<file path="src/rtl/din_debouncer.sv">
// Debouncer for a raw asynchronous input: 2-flop synchronizer, stability counter
// and a 4-state qualify FSM producing a clean level plus one-cycle rise/fall strobes.
module din_debouncer #(
  parameter int unsigned STABLE_CYCLES = 4,
  parameter int unsigned CNT_WIDTH     = 8
) (
  input  logic clk,
  input  logic rst_n,
  input  logic din,
  output logic dout,
  output logic rise,
  output logic fall,
  output logic busy
);

  localparam logic [1:0] IDLE_LOW  = 2'd0;
  localparam logic [1:0] CHK_HIGH  = 2'd1;
  localparam logic [1:0] IDLE_HIGH = 2'd2;
  localparam logic [1:0] CHK_LOW   = 2'd3;

  localparam logic [CNT_WIDTH-1:0] CNT_LAST = CNT_WIDTH'(STABLE_CYCLES - 1);
  localparam logic [CNT_WIDTH-1:0] CNT_ONE  = CNT_WIDTH'(1);

  logic                 sync1;
  logic                 sync2;
  logic [1:0]           state;
  logic [1:0]           state_nxt;
  logic [CNT_WIDTH-1:0] cnt;
  logic [CNT_WIDTH-1:0] cnt_nxt;
  logic                 dout_nxt;
  logic                 rise_nxt;
  logic                 fall_nxt;
  logic                 busy_nxt;

  // Two-flop synchronizer; only sync2 is seen by the FSM.
  always_ff @(posedge clk or negedge rst_n) begin
    if (!rst_n) begin
      sync1 <= 1'b0;
      sync2 <= 1'b0;
    end else begin
      sync1 <= din;
      sync2 <= sync1;
    end
  end

  // State, counter and registered outputs.
  always_ff @(posedge clk or negedge rst_n) begin
    if (!rst_n) begin
      state <= IDLE_LOW;
      cnt   <= '0;
      dout  <= 1'b0;
      rise  <= 1'b0;
      fall  <= 1'b0;
      busy  <= 1'b0;
    end else begin
      state <= state_nxt;
      cnt   <= cnt_nxt;
      dout  <= dout_nxt;
      rise  <= rise_nxt;
      fall  <= fall_nxt;
      busy  <= busy_nxt;
    end
  end

  // Next-state and next-output logic; a bounce inside a CHK state restarts from zero.
  always_comb begin
    state_nxt = state;
    cnt_nxt   = '0;
    dout_nxt  = dout;
    rise_nxt  = 1'b0;
    fall_nxt  = 1'b0;
    case (state)
      IDLE_LOW: begin
        if (sync2) begin
          state_nxt = CHK_HIGH;
          cnt_nxt   = CNT_ONE;
        end
      end
      CHK_HIGH: begin
        if (!sync2) begin
          state_nxt = IDLE_LOW;
        end else if (cnt == CNT_LAST) begin
          state_nxt = IDLE_HIGH;
          dout_nxt  = 1'b1;
          rise_nxt  = 1'b1;
        end else begin
          cnt_nxt = cnt + CNT_ONE;
        end
      end
      IDLE_HIGH: begin
        if (!sync2) begin
          state_nxt = CHK_LOW;
          cnt_nxt   = CNT_ONE;
        end
      end
      CHK_LOW: begin
        if (sync2) begin
          state_nxt = IDLE_HIGH;
        end else if (cnt == CNT_LAST) begin
          state_nxt = IDLE_LOW;
          dout_nxt  = 1'b0;
          fall_nxt  = 1'b1;
        end else begin
          cnt_nxt = cnt + CNT_ONE;
        end
      end
      default: begin
        state_nxt = IDLE_LOW;
        dout_nxt  = 1'b0;
      end
    endcase
    busy_nxt = (state_nxt == CHK_HIGH) || (state_nxt == CHK_LOW);
  end

endmodule

</file>
<file path="config.mk">
export PLATFORM = asap7
export DESIGN_NAME = din_debouncer
export DESIGN_NICKNAME = d
export VERILOG_FILES = /design/src/rtl/din_debouncer.sv
export SDC_FILE = /design/constraint.sdc
export NUM_CORES = 1
export LEC_CHECK = 0
export ABC_CLOCK_PERIOD_IN_PS = 273
export BUFFER_PORTS_ARGS = -buffer_cell BUFx2_ASAP7_75t_R
export CAP_MARGIN = 40
export CORE_ASPECT_RATIO = 1.5
export CORE_UTILIZATION = 35
export CORNER = TC
export DETAILED_ROUTE_END_ITERATION = 16
export HOLD_SLACK_MARGIN = 5.0
export MAX_ROUTING_LAYER = M5
export PLACE_DENSITY = 0.63
export SLEW_MARGIN = 20
export SYNTH_ARGS = -nofsm -noshare
export SYNTH_HDL_FRONTEND = slang
export SYNTH_SLANG_ARGS = --single-unit
export TNS_END_PERCENT = 20
</file>
<file path="constraint.sdc">
# times in ps, capacitances in fF
create_clock -name clk -period 273 [get_ports clk]
set_clock_uncertainty 20 [all_clocks]
set_input_delay 27.3 -clock clk [delete_from_list [all_inputs] [get_ports clk]]
set_output_delay 27.3 -clock clk [all_outputs]
set_load 5 [all_outputs]
</file>
## Word-level counts from Yosys, hierarchy flattened

Index checks and enable logic that the tools add are counted.
Widths: inputs -> output; s select.

| operators by class | value |
|---|---|
| reductions and logical operators | 4 |
| equal/unequal tests | 10 |
| $add $sub $neg | 1 |
| multiplexer cells | 23 |

Operators by type and width:

| kind | number |
|---|---|
| $pmux 8 s4 | 1 |
| $mux 8 | 3 |
| $mux 2 | 6 |
| $mux 1 | 11 |
| $add 8x1->8 const B | 1 |
| $eq 8x2->1 const B | 1 |
| $ne 2x2->1 const B | 4 |
| $pmux 2 s4 | 1 |
| $eq 2x2->1 const B | 3 |
| $reduce_and 5->1 | 1 |
| $eq 2x1->1 const B | 2 |
| $logic_not 2->1 | 1 |
| $pmux 1 s2 | 1 |
| $reduce_bool 2->1 | 1 |
| $logic_or 1x1->1 | 1 |

| word-level totals | value |
|---|---|
| bits of input ports | 3 |
| bits in registers | 16 |
| logic and storage cells | 46 |
| output and inout bits | 4 |

## Depth between registers and ports, before layout

Gate-level depths: netlist of run 1.

| logic depth | value |
|---|---|
| word-level depth | 6 |
| mapped depth | 4 |
| gate-level depth less buffers | 3 |

## Least setup slack after synthesis of run 1

Ideal clock, no wire load.

| timing | value |
|---|---|
| path kind | flip-flop to flip-flop |
| from | reg cnt[1] |
| to | reg cnt[5] |
| period minus slack after synthesis | 245.9 ps |
| setup time | 21.2 ps |
| arrival | 204.7 ps |
| slack | 27.1 ps |
| stages on the path, launching flop included | 5 |
| required time | 231.8 ps |
| cells stage by stage | DFFASRHQNx1 -> OR5x1 -> BUFx6f -> XOR2x2 -> AND3x1 |

| between the ends | value |
|---|---|
| cells in the longest elaborated chain, start to end | 4 |
| elaborated cells between the ends (all ways) | 6 |
| those cells by class | 1 x add/sub; 1 x eq/ne; 4 x mux |

RTL lines:

| what | RTL line | text |
|---|---|---|
| start: declaration | 28 | `logic [CNT_WIDTH-1:0] cnt;` |
| start signal: assignment | 57 | `cnt <= cnt_nxt;` |
| $add 8x1->8 or $eq 8x2->1 (tied branches) | -- |  |
| $mux 8 * | 82, 99 |  |
| $mux 8 (on tied branches) | 97, 80 |  |
| $pmux 8 s4 * | 72 | `case (state)` |
| via cnt_nxt[5] | 29 | `logic [CNT_WIDTH-1:0] cnt_nxt;` |

The timed path passes the listed nets; every way through them passes the cells marked *.
A chain may end at the register's enable or synchronous reset.

## Worst setup path after layout of run 1

Same ends and word-level chain as after synthesis.

==> impl_metrics.py, run 1 <==
metrics = {
    "run_status": {
        "status": "finished, final reports clean",
    },
    "yosys": {
        "synth-xor-area-share_pct": 4.48,
        "ys_seq_area_share_pct": 52.9,
        "synth.yosys.warnings": 1,
        "ys_async_sr_fraction_pct": 100,
        "synth-simple-area-share_pct": 28.5,
        "ys_ff_latch": 15,
        "syn_inst": 66,
        "synth_comb_area_leader": "simple AND/OR/NAND/NOR gates",
        "ys.flop_type": "DFFASRHQNx1",
        "avgSynthCellArea_um2": 0.163,
        "synth_fa_ha_area_share_pct": 0,
        "synth_compound_area_share_pct": 9.50,
        "synthDistinctLibCells": 24,
        "netlist_area_um2": 10.7,
    },
    "cells_and_area": {
        "multi_input_area_um2": 4.56,
        "final.fill_count": 161,
        "n_antenna_cell": 0,
        "layout-drive-gt1-share_pct": 38.0,
        "regArea_um2": 5.69,
        "layout-area-overhead-vs-synth_pct": 32.3,
        "fin_nets": 104,
        "post-route-cell-area_um2": 14.2,
    },
    "routing": {
        "first_iter_violations": 18,
        "drc": 0,
        "wl_per_cell_um": 1.20,
        "wirelength_um": 177,
        "ant_nets": 0,
        "wl_m3_um": 97,
        "first_pass_iters": 2,
        "viasPerCell": 4.83,
        "wl_m4_um": 12,
        "vias": 715,
        "m2Wirelength_um": 61,
    },
    "floorplan": {
        "core_area_um2": 29.0,
        "initial_core_util_pct": 37.0,
        "dieArea_um2": 57.3,
        "io_pins": 7,
        "die_h_um": 8.79,
        "die_x_um": 6.52,
        "rows": 24,
    },
    "timing": {
        "slew_viol_final": 0,
        "worst-slew-pin-transition_ps": 68.7,
        "hold_viol": 0,
        "finalCritPeriodShare_pct": 94.5,
        "rsz0062_at_grt": "false",
        "setup_viol_count_final": 0,
        "period_needed_ps": 258,
        "fmax_mhz": 3880,
        "fin_tns_setup_ps": 0,
        "holdWs_ps": 9.03,
        "relSlewSlack_pct": 78.5,
    },
    "setup_path": {
        "crit_path_max_fanout": 6,
        "cpPeakStageDelay_ps": 82,
        "critPathSlowestCell": "DFFASRHQNx1",
        "timing.rr.start": "cnt[1]",
        "cp_top_family": "simple AND/OR/NAND/NOR gates",
        "reg2reg_slack_ps": 15,
        "critPathBufInv": 0,
        "cp_cell_sequence": "OR5x1 -> XOR2x2 -> AND3x1",
        "rr_worst_depth": 3,
        "crit_required_ps": 283,
        "timing.rr.end": "cnt[5]",
        "worstPathArrival_ps": 268,
        "critPathLaunchType": "flop",
        "criticalPathCategory": "reg -> reg",
        "end_kind": "flop",
    },
    "place": {
        "hpwl_um": 136,
        "dpl_cell_area_um2": 13.5,
        "place_congestion": 0.483,
        "port_buffers": 6,
    },
    "clocking": {
        "clk_path_buf_depth": 2,
        "cts_tree": "built",
        "path_clk_slew_ps": 27,
        "clock_latency_ps": 43,
        "numCtsBuffers": 3,
        "cts.sinks": 15,
        "clockRootBuffer": "BUFx2",
        "post_cts_resize_count": 0,
        "cts_max_level": 1,
    },
    "grt": {
        "grt_max_degree": 16,
        "grt_remaining_overflow": 0,
        "grt_pass1_vias": 694,
        "track_usage_pct": 5.49,
        "grt_pass1_wl_um": 304,
    },
    "power_and_ir_drop": {
        "ir_drop_uv": 3670,
        "p_leak_nw": 9.38,
        "p_total_mw": 0.178,
        "powerDensity_nw_per_um2": 12500,
    },
    "job": {
        "max-cap-violations": 0,
    },
    "min_path": {
        "hp-class": "in -> async",
    },
}
-- cell families (layout without fill, tap and decap cells) --
kind of cell,after synthesis,in the layout
AND/OR/NAND/NOR,31,31
flip-flops,15,15
AO/OA/AOI/OAI,8,8
buffers and inverters,8,28
XOR/XNOR,3,3
other,1,15
-- per-stage QoR --
step	instances	worst slack, ps	utilization, %
2_1_floorplan	80	27.1	-
3_3_place_gp	138	19.2	46.4
3_5_place_dp	138	16.3	46.4
4_1_cts	148	15.4	48.9
5_1_grt	148	10.1	48.9
6_report	148	15.0	48.9
-- layout by cell type, fill, tap and decap left out, types with 3 or more instances in the layout --
cell         netlist  final
AND4x1             4      4
DFFASRHQNx1       15     15
BUFx2              0     16
XOR2x2             3      3
OR3x1              3      3
NAND2x1            6      6
AND2x2             4      4
OAI21x1            3      3
TIEHIx1            1     15
BUFx3              0      5
INVx1              7      7
-- report_power, final --
group          switching [mW]  internal, mW  leakage, nW
logic                  0.0356        0.0333         6.80
registers              0.0140        0.0597         2.30
clock network          0.0202        0.0149        0.273
total                  0.0698         0.108         9.38
-- routing by layer --
| layer | part of all wire [%] | global-route usage [%] |
|---|---|---|
| M2 | 34 | 8.33 |
| M3 | 55 | 8.64 |
| M4 | 6.8 | 1.34 |
| M5 | 3.4 | 2.27 |
| M6 | 0 | - |
| M7 | 0 | - |
-- how the worst max path moves through the flow --
stage / slack (ps) / from / cells after the start / to
finish: 15 / cnt[1] / 3 / cnt[5]
global route: 10 / cnt[1] / 3 / cnt[5]
CTS: 15 / cnt[1] / 3 / cnt[5]
detailed placement: 16 / cnt[1] / 3 / cnt[5]
global placement: 19 / cnt[1] / 3 / cnt[5]
floorplan: 27 / cnt[1] / 4 / cnt[5]
-- tightest hold or removal path, delay by kind of cell --
family | cells | cell delay (ps)
buf+inv | 4 | 81
-- timing repair --
item / in CTS / in global routing
setup buffers: 0 / 0
setup endpoints to repair: 0 / 0
endpoints found under the hold margin: 16 / 0
hold buffers: 6 / 0
-- sequential cells by signal (all words and copies together), names as in the netlist --
signal  cells
sync2       1
rise        1
fall        1
state       2
dout        1
sync1       1
cnt         8
-- Yosys cell counts (3+ instances only) --
| master | n | area [um2] |
|---|---|---|
| AND2x2 | 4 | 0.350 |
| AND4x1 | 4 | 0.408 |
| DFFASRHQNx1 | 15 | 5.69 |
| INVx1 | 7 | 0.306 |
| NAND2x1 | 6 | 0.525 |
| OAI21x1 | 3 | 0.350 |
| OR3x1 | 3 | 0.262 |
| XOR2x2 | 3 | 0.481 |
-- cell type report --
class	count	area share [%]
tie	15	4.62
clock buffer	4	2.05
sequential	15	40.0
inverter	7	2.15
timing repair buffer	17	9.23
tap	48	9.85
multi-input combinational	42	32.1
Power figures use the tool's default switching activity.
==> run 2: changes to the inputs <==
--- a/config.mk
+++ b/config.mk
@@ -14,7 +14,7 @@
 export DETAILED_ROUTE_END_ITERATION = 16
 export HOLD_SLACK_MARGIN = 5.0
 export MAX_ROUTING_LAYER = M5
-export PLACE_DENSITY = 0.63
+export PLACE_DENSITY = 0.66
 export SLEW_MARGIN = 20
 export SYNTH_ARGS = -nofsm -noshare
 export SYNTH_HDL_FRONTEND = slang
==> run 2 against run 1 <==
  * Register-to-register slack worse by 2 ps
  * Total power is 0.39% lower
  * Final cell count stayed put
  * Clock power hardly changed
  * Worst hold slack better by 1.9 ps
  * Core utilization stayed put
  * Combinational power is 2% lower
==> impl_metrics.py, run 2 (synthesis gave the netlist of run 1 again) <==
metrics = {
    "run_status": {
        "status": "finished, final reports clean",
    },
    "routing": {
        "wl_per_cell_um": 1.14,
        "m2Wirelength_um": 59,
        "viasPerCell": 4.96,
        "wl_m3_um": 92,
        "first_pass_iters": 3,
        "vias": 734,
        "first_iter_violations": 16,
        "wirelength_um": 169,
        "drc": 0,
        "wl_m4_um": 12,
        "ant_nets": 0,
    },
    "setup_path": {
        "criticalPathCategory": "reg -> reg",
        "critPathLaunchType": "flop",
        "worstPathArrival_ps": 267,
        "rr_worst_depth": 3,
        "crit_path_max_fanout": 6,
        "crit_required_ps": 280,
        "crit_start": "cnt[1]",
        "end_kind": "flop",
        "timing.rr.start": "cnt[1]",
    },
    "clocking": {
        "clockRootBuffer": "BUFx2",
        "cts.sinks": 15,
        "numCtsBuffers": 3,
        "path_clk_slew_ps": 27,
        "postCtsSetupRepairBufs": 0,
        "cts_max_level": 1,
        "cts_tree": "built",
        "post_cts_resize_count": 0,
        "clock_latency_ps": 43,
        "clk_path_buf_depth": 2,
    },
    "timing": {
        "setup_viol_count_final": 0,
        "finalCritPeriodShare_pct": 95.3,
        "fin_tns_setup_ps": 0,
        "hold_viol": 0,
        "period_needed_ps": 260,
        "rsz0062_at_grt": "false",
        "slew_viol_final": 0,
        "relSlewSlack_pct": 79.3,
        "fmax_mhz": 3840,
        "setup_slack_ps": 12.7,
        "holdWs_ps": 10.9,
        "worst-slew-pin-transition_ps": 66.3,
    },
    "cells_and_area": {
        "largest_reg_flops": 8,
        "n_antenna_cell": 0,
        "top_regs": "cnt (8), state (2)",
        "layout-drive-gt1-share_pct": 38.0,
        "regMostFlops": "cnt",
        "final_cell_mix": "16 x BUFx2, 15 x DFFASRHQNx1, 15 x TIEHIx1",
        "final_common_cell": "BUFx2",
        "fin_util_pct": 48.9,
        "fin_nets": 104,
        "layout-area-overhead-vs-synth_pct": 32.3,
    },
    "place": {
        "place_ws_ps": 15.7,
        "place_congestion": 0.476,
        "port_buffers": 6,
        "hpwl_um": 128,
    },
    "power_and_ir_drop": {
        "ir_drop_uv": 4840,
        "p_leak_nw": 9.38,
        "p_total_mw": 0.177,
        "powerDensity_nw_per_um2": 12500,
    },
    "floorplan": {
        "dieArea_um2": 57.3,
        "core_area_um2": 29.0,
        "die_h_um": 8.79,
        "rows": 24,
        "initial_core_util_pct": 37.0,
        "die_x_um": 6.52,
        "io_pins": 7,
    },
    "job": {
        "max-cap-violations": 0,
    },
    "grt": {
        "grt_pass1_wl_um": 283,
        "grt_remaining_overflow": 0,
        "grt_pass1_vias": 649,
        "track_usage_pct": 5.20,
        "grt_max_degree": 16,
    },
    "min_path": {
        "hp-class": "in -> async",
    },
}
run 2: cell counts in the layout (fill, tap and decap cells not counted):
No cell type changed its count.
run 2: worst paths after layout:
path | endpoint | slack, ps
setup / recovery | cnt[5] | 13
hold / removal | cnt[6] | 11
setup reg to reg | cnt[5] | 13
hold reg to reg | sync2 | 26
max in group asynchronous | cnt[0] | 199
min in group clk | sync1 | 13
run 2: metrics by stage:
stage | area (um2) | cells
after global routing | 14.2 | 148
after floorplan | 11.4 | 80
after detailed placement | 13.5 | 138
after CTS | 14.2 | 148
final | 14.2 | 148
after global placement | 13.5 | 138
run 2: worst max-delay path, stage by stage, from the launching register on:
cell,delay (ps)
DFFASRHQNx1,82
OR5x1,75
XOR2x2,44
AND3x1,24
run 2: cell type report:
class / instances / area (um2)
multi-input cells: 42 / 4.56
inverters: 7 / 0.306
clock buffers: 4 / 0.292
well taps: 48 / 1.40
flip-flops and latches: 15 / 5.69
repair buffers: 17 / 1.31
tie cells: 15 / 0.656
fillers: 151 / 14.8
run 2: layer usage:
| layer | part of all wire [%] | global-route usage (%) |
|---|---|---|
| M7 | 0 | - |
| M6 | 0 | - |
| M5 | 3.0 | 2.20 |
| M4 | 7.1 | 1.49 |
| M3 | 54 | 8.21 |
| M2 | 35 | 7.61 |
run 2: power by group:
group	switching (mW)	total (mW)	internal, mW
registers	0.0148	0.0745	0.0597
clock network	0.0199	0.0348	0.0149
logic	0.0344	0.0678	0.0333
total	0.0691	0.177	0.108
run 2: repair_timing:
| item | CTS | global route |
|---|---|---|
| hold endpoints to repair | 16 | 0 |
| hold buffers | 6 | 0 |
| setup endpoints to repair | 0 | 0 |
==> run 3: changes to the inputs <==
--- a/config.mk
+++ b/config.mk
@@ -14,7 +14,6 @@
 export DETAILED_ROUTE_END_ITERATION = 16
 export HOLD_SLACK_MARGIN = 5.0
 export MAX_ROUTING_LAYER = M5
-export PLACE_DENSITY = 0.66
 export SLEW_MARGIN = 20
 export SYNTH_ARGS = -nofsm -noshare
 export SYNTH_HDL_FRONTEND = slang
==> run 3 against run 2 <==
  * Combinational power about the same
  * Global-route usage increased by 0.12 points
  * Fmax is 0.31% higher
  * Cell area is the same
  * First-iteration DRC count is 88% lower
  * Setup slack improved by 0.79 ps
  * Clock power hardly changed
  * Register-to-register slack is essentially flat
==> impl_metrics.py, run 3 (synthesis gave the netlist of run 1 again) <==
metrics = {
    "cells_and_area": {
        "post-route-cell-area_um2": 14.2,
        "regMostFlops": "cnt",
        "final_common_cell": "BUFx2",
        "largest_reg_flops": 8,
        "final.fill_count": 168,
        "final_cells": 148,
        "final_cell_mix": "16 x BUFx2, 15 x DFFASRHQNx1, 15 x TIEHIx1",
        "top_regs": "cnt (8), state (2)",
        "multi_input_area_um2": 4.56,
        "layout-area-overhead-vs-synth_pct": 32.3,
        "fin_nets": 104,
        "layout-drive-gt1-share_pct": 38.0,
        "fin_util_pct": 48.9,
        "n_antenna_cell": 0,
        "regArea_um2": 5.69,
    },
    "routing": {
        "viasPerCell": 4.97,
        "first_pass_iters": 2,
        "wl_m3_um": 91,
        "wl_per_cell_um": 1.14,
        "ant_nets": 0,
        "first_iter_violations": 2,
        "wirelength_um": 168,
        "vias": 736,
        "drc": 0,
        "wl_m4_um": 7,
        "m2Wirelength_um": 63,
    },
    "power_and_ir_drop": {
        "power_switching_mw": 0.0690,
        "clockPowerShare_pct": 19.6,
        "p_seq_share_pct": 42.1,
        "internal_power_mw": 0.108,
        "ir_drop_uv": 3830,
        "p_leak_nw": 9.38,
        "p_total_mw": 0.177,
        "powerDensity_nw_per_um2": 12400,
        "netSwitchingFraction_pct": 39.0,
        "combPwrFrac_pct": 38.3,
    },
    "setup_path": {
        "cp.depth": 3,
        "critPathBufInv": 0,
        "worstPathArrival_ps": 268,
        "end_kind": "flop",
        "cpPeakStageDelay_ps": 82,
        "cp_cell_sequence": "OR5x1 -> XOR2x2 -> AND3x1",
        "criticalPathCategory": "reg -> reg",
        "crit_required_ps": 282,
        "rr_worst_depth": 3,
        "cp_top_family": "simple AND/OR/NAND/NOR gates",
        "critPathLaunchType": "flop",
        "crit_path_max_fanout": 6,
        "critPathSlowestCell": "DFFASRHQNx1",
    },
    "floorplan": {
        "core_area_um2": 29.0,
        "initial_core_util_pct": 37.0,
        "dieArea_um2": 57.3,
        "die_h_um": 8.79,
        "die_x_um": 6.52,
        "rows": 24,
        "io_pins": 7,
    },
    "place": {
        "port_buffers": 6,
        "placedCellCount": 138,
        "hpwl_um": 131,
        "place_ws_ps": 15.3,
        "place_congestion": 0.476,
        "dpl_cell_area_um2": 13.5,
    },
    "clocking": {
        "cts_tree": "built",
        "holdBufCountCts": 6,
        "post_cts_resize_count": 0,
        "clockRootBuffer": "BUFx2",
        "cts_max_level": 1,
        "postCtsSetupRepairBufs": 0,
        "cts.sinks": 15,
        "clock_latency_ps": 43,
        "clk_path_buf_depth": 2,
        "numCtsBuffers": 3,
        "path_clk_slew_ps": 26,
    },
    "timing": {
        "worst-slew-pin-transition_ps": 62.9,
        "fin_tns_setup_ps": 0,
        "slew_viol_final": 0,
        "setup_viol_count_final": 0,
        "fmax_mhz": 3850,
        "finalCritPeriodShare_pct": 95.0,
        "rsz0062_at_grt": "false",
        "holdWs_ps": 10.4,
        "hold_viol": 0,
        "period_needed_ps": 259,
        "setup_slack_ps": 13.5,
        "relSlewSlack_pct": 80.3,
    },
    "run_status": {
        "status": "finished, final reports clean",
    },
    "grt": {
        "grt_remaining_overflow": 0,
        "track_usage_pct": 5.31,
        "grt_max_degree": 16,
        "grt_pass1_vias": 702,
        "grt_pass1_wl_um": 297,
    },
    "job": {
        "max-cap-violations": 0,
    },
    "min_path": {
        "hp-class": "in -> async",
    },
}
[run 3: cell counts in the layout (fill, tap and decap cells not counted)]
No cell type changed its count.
[run 3: layout make-up]
| class | instances | area share, % |
|---|---|---|
| tie cells | 15 | 4.62 |
| well taps | 48 | 9.85 |
| clock buffers | 4 | 2.05 |
| inverters | 7 | 2.15 |
| repair buffers | 17 | 9.23 |
| multi-input cells | 42 | 32.1 |
| flip-flops and latches | 15 | 40.0 |
[run 3: layer usage]
layer  vias up  share of wire [%]  track usage (%)
M4           9                4.2            0.892
M6           0                  0                -
M5           0                3.6             2.13
M2         417                 38             8.42
M3          28                 54             8.42
M1         282                  -                -
M7           -                  0                -
[run 3: tightest hold or removal path: cells and delay by family]
kind,cells,cell delay [ps]
buffers and inverters,4,81
[run 3: worst paths after layout]
check,from,to,slack (ps)
hold reg to reg,sync1,sync2,26
max in group asynchronous,rst_n,state[1],200
hold / removal,rst_n,cnt[3],10
min in group clk,din,sync1,13
setup / recovery,cnt[1],cnt[5],14
setup reg to reg,cnt[1],cnt[5],14
[run 3: power groups by stage]
stage                     Combinational [mW]  Sequential, mW  Clock [mW]
final                                 0.0679          0.0745      0.0346
after global routing                  0.0718          0.0761      0.0367
after CTS                             0.0684          0.0745      0.0352
after detailed placement              0.0668          0.0761           0
after global placement                0.0661          0.0758           0
after floorplan                       0.0505          0.0762           0
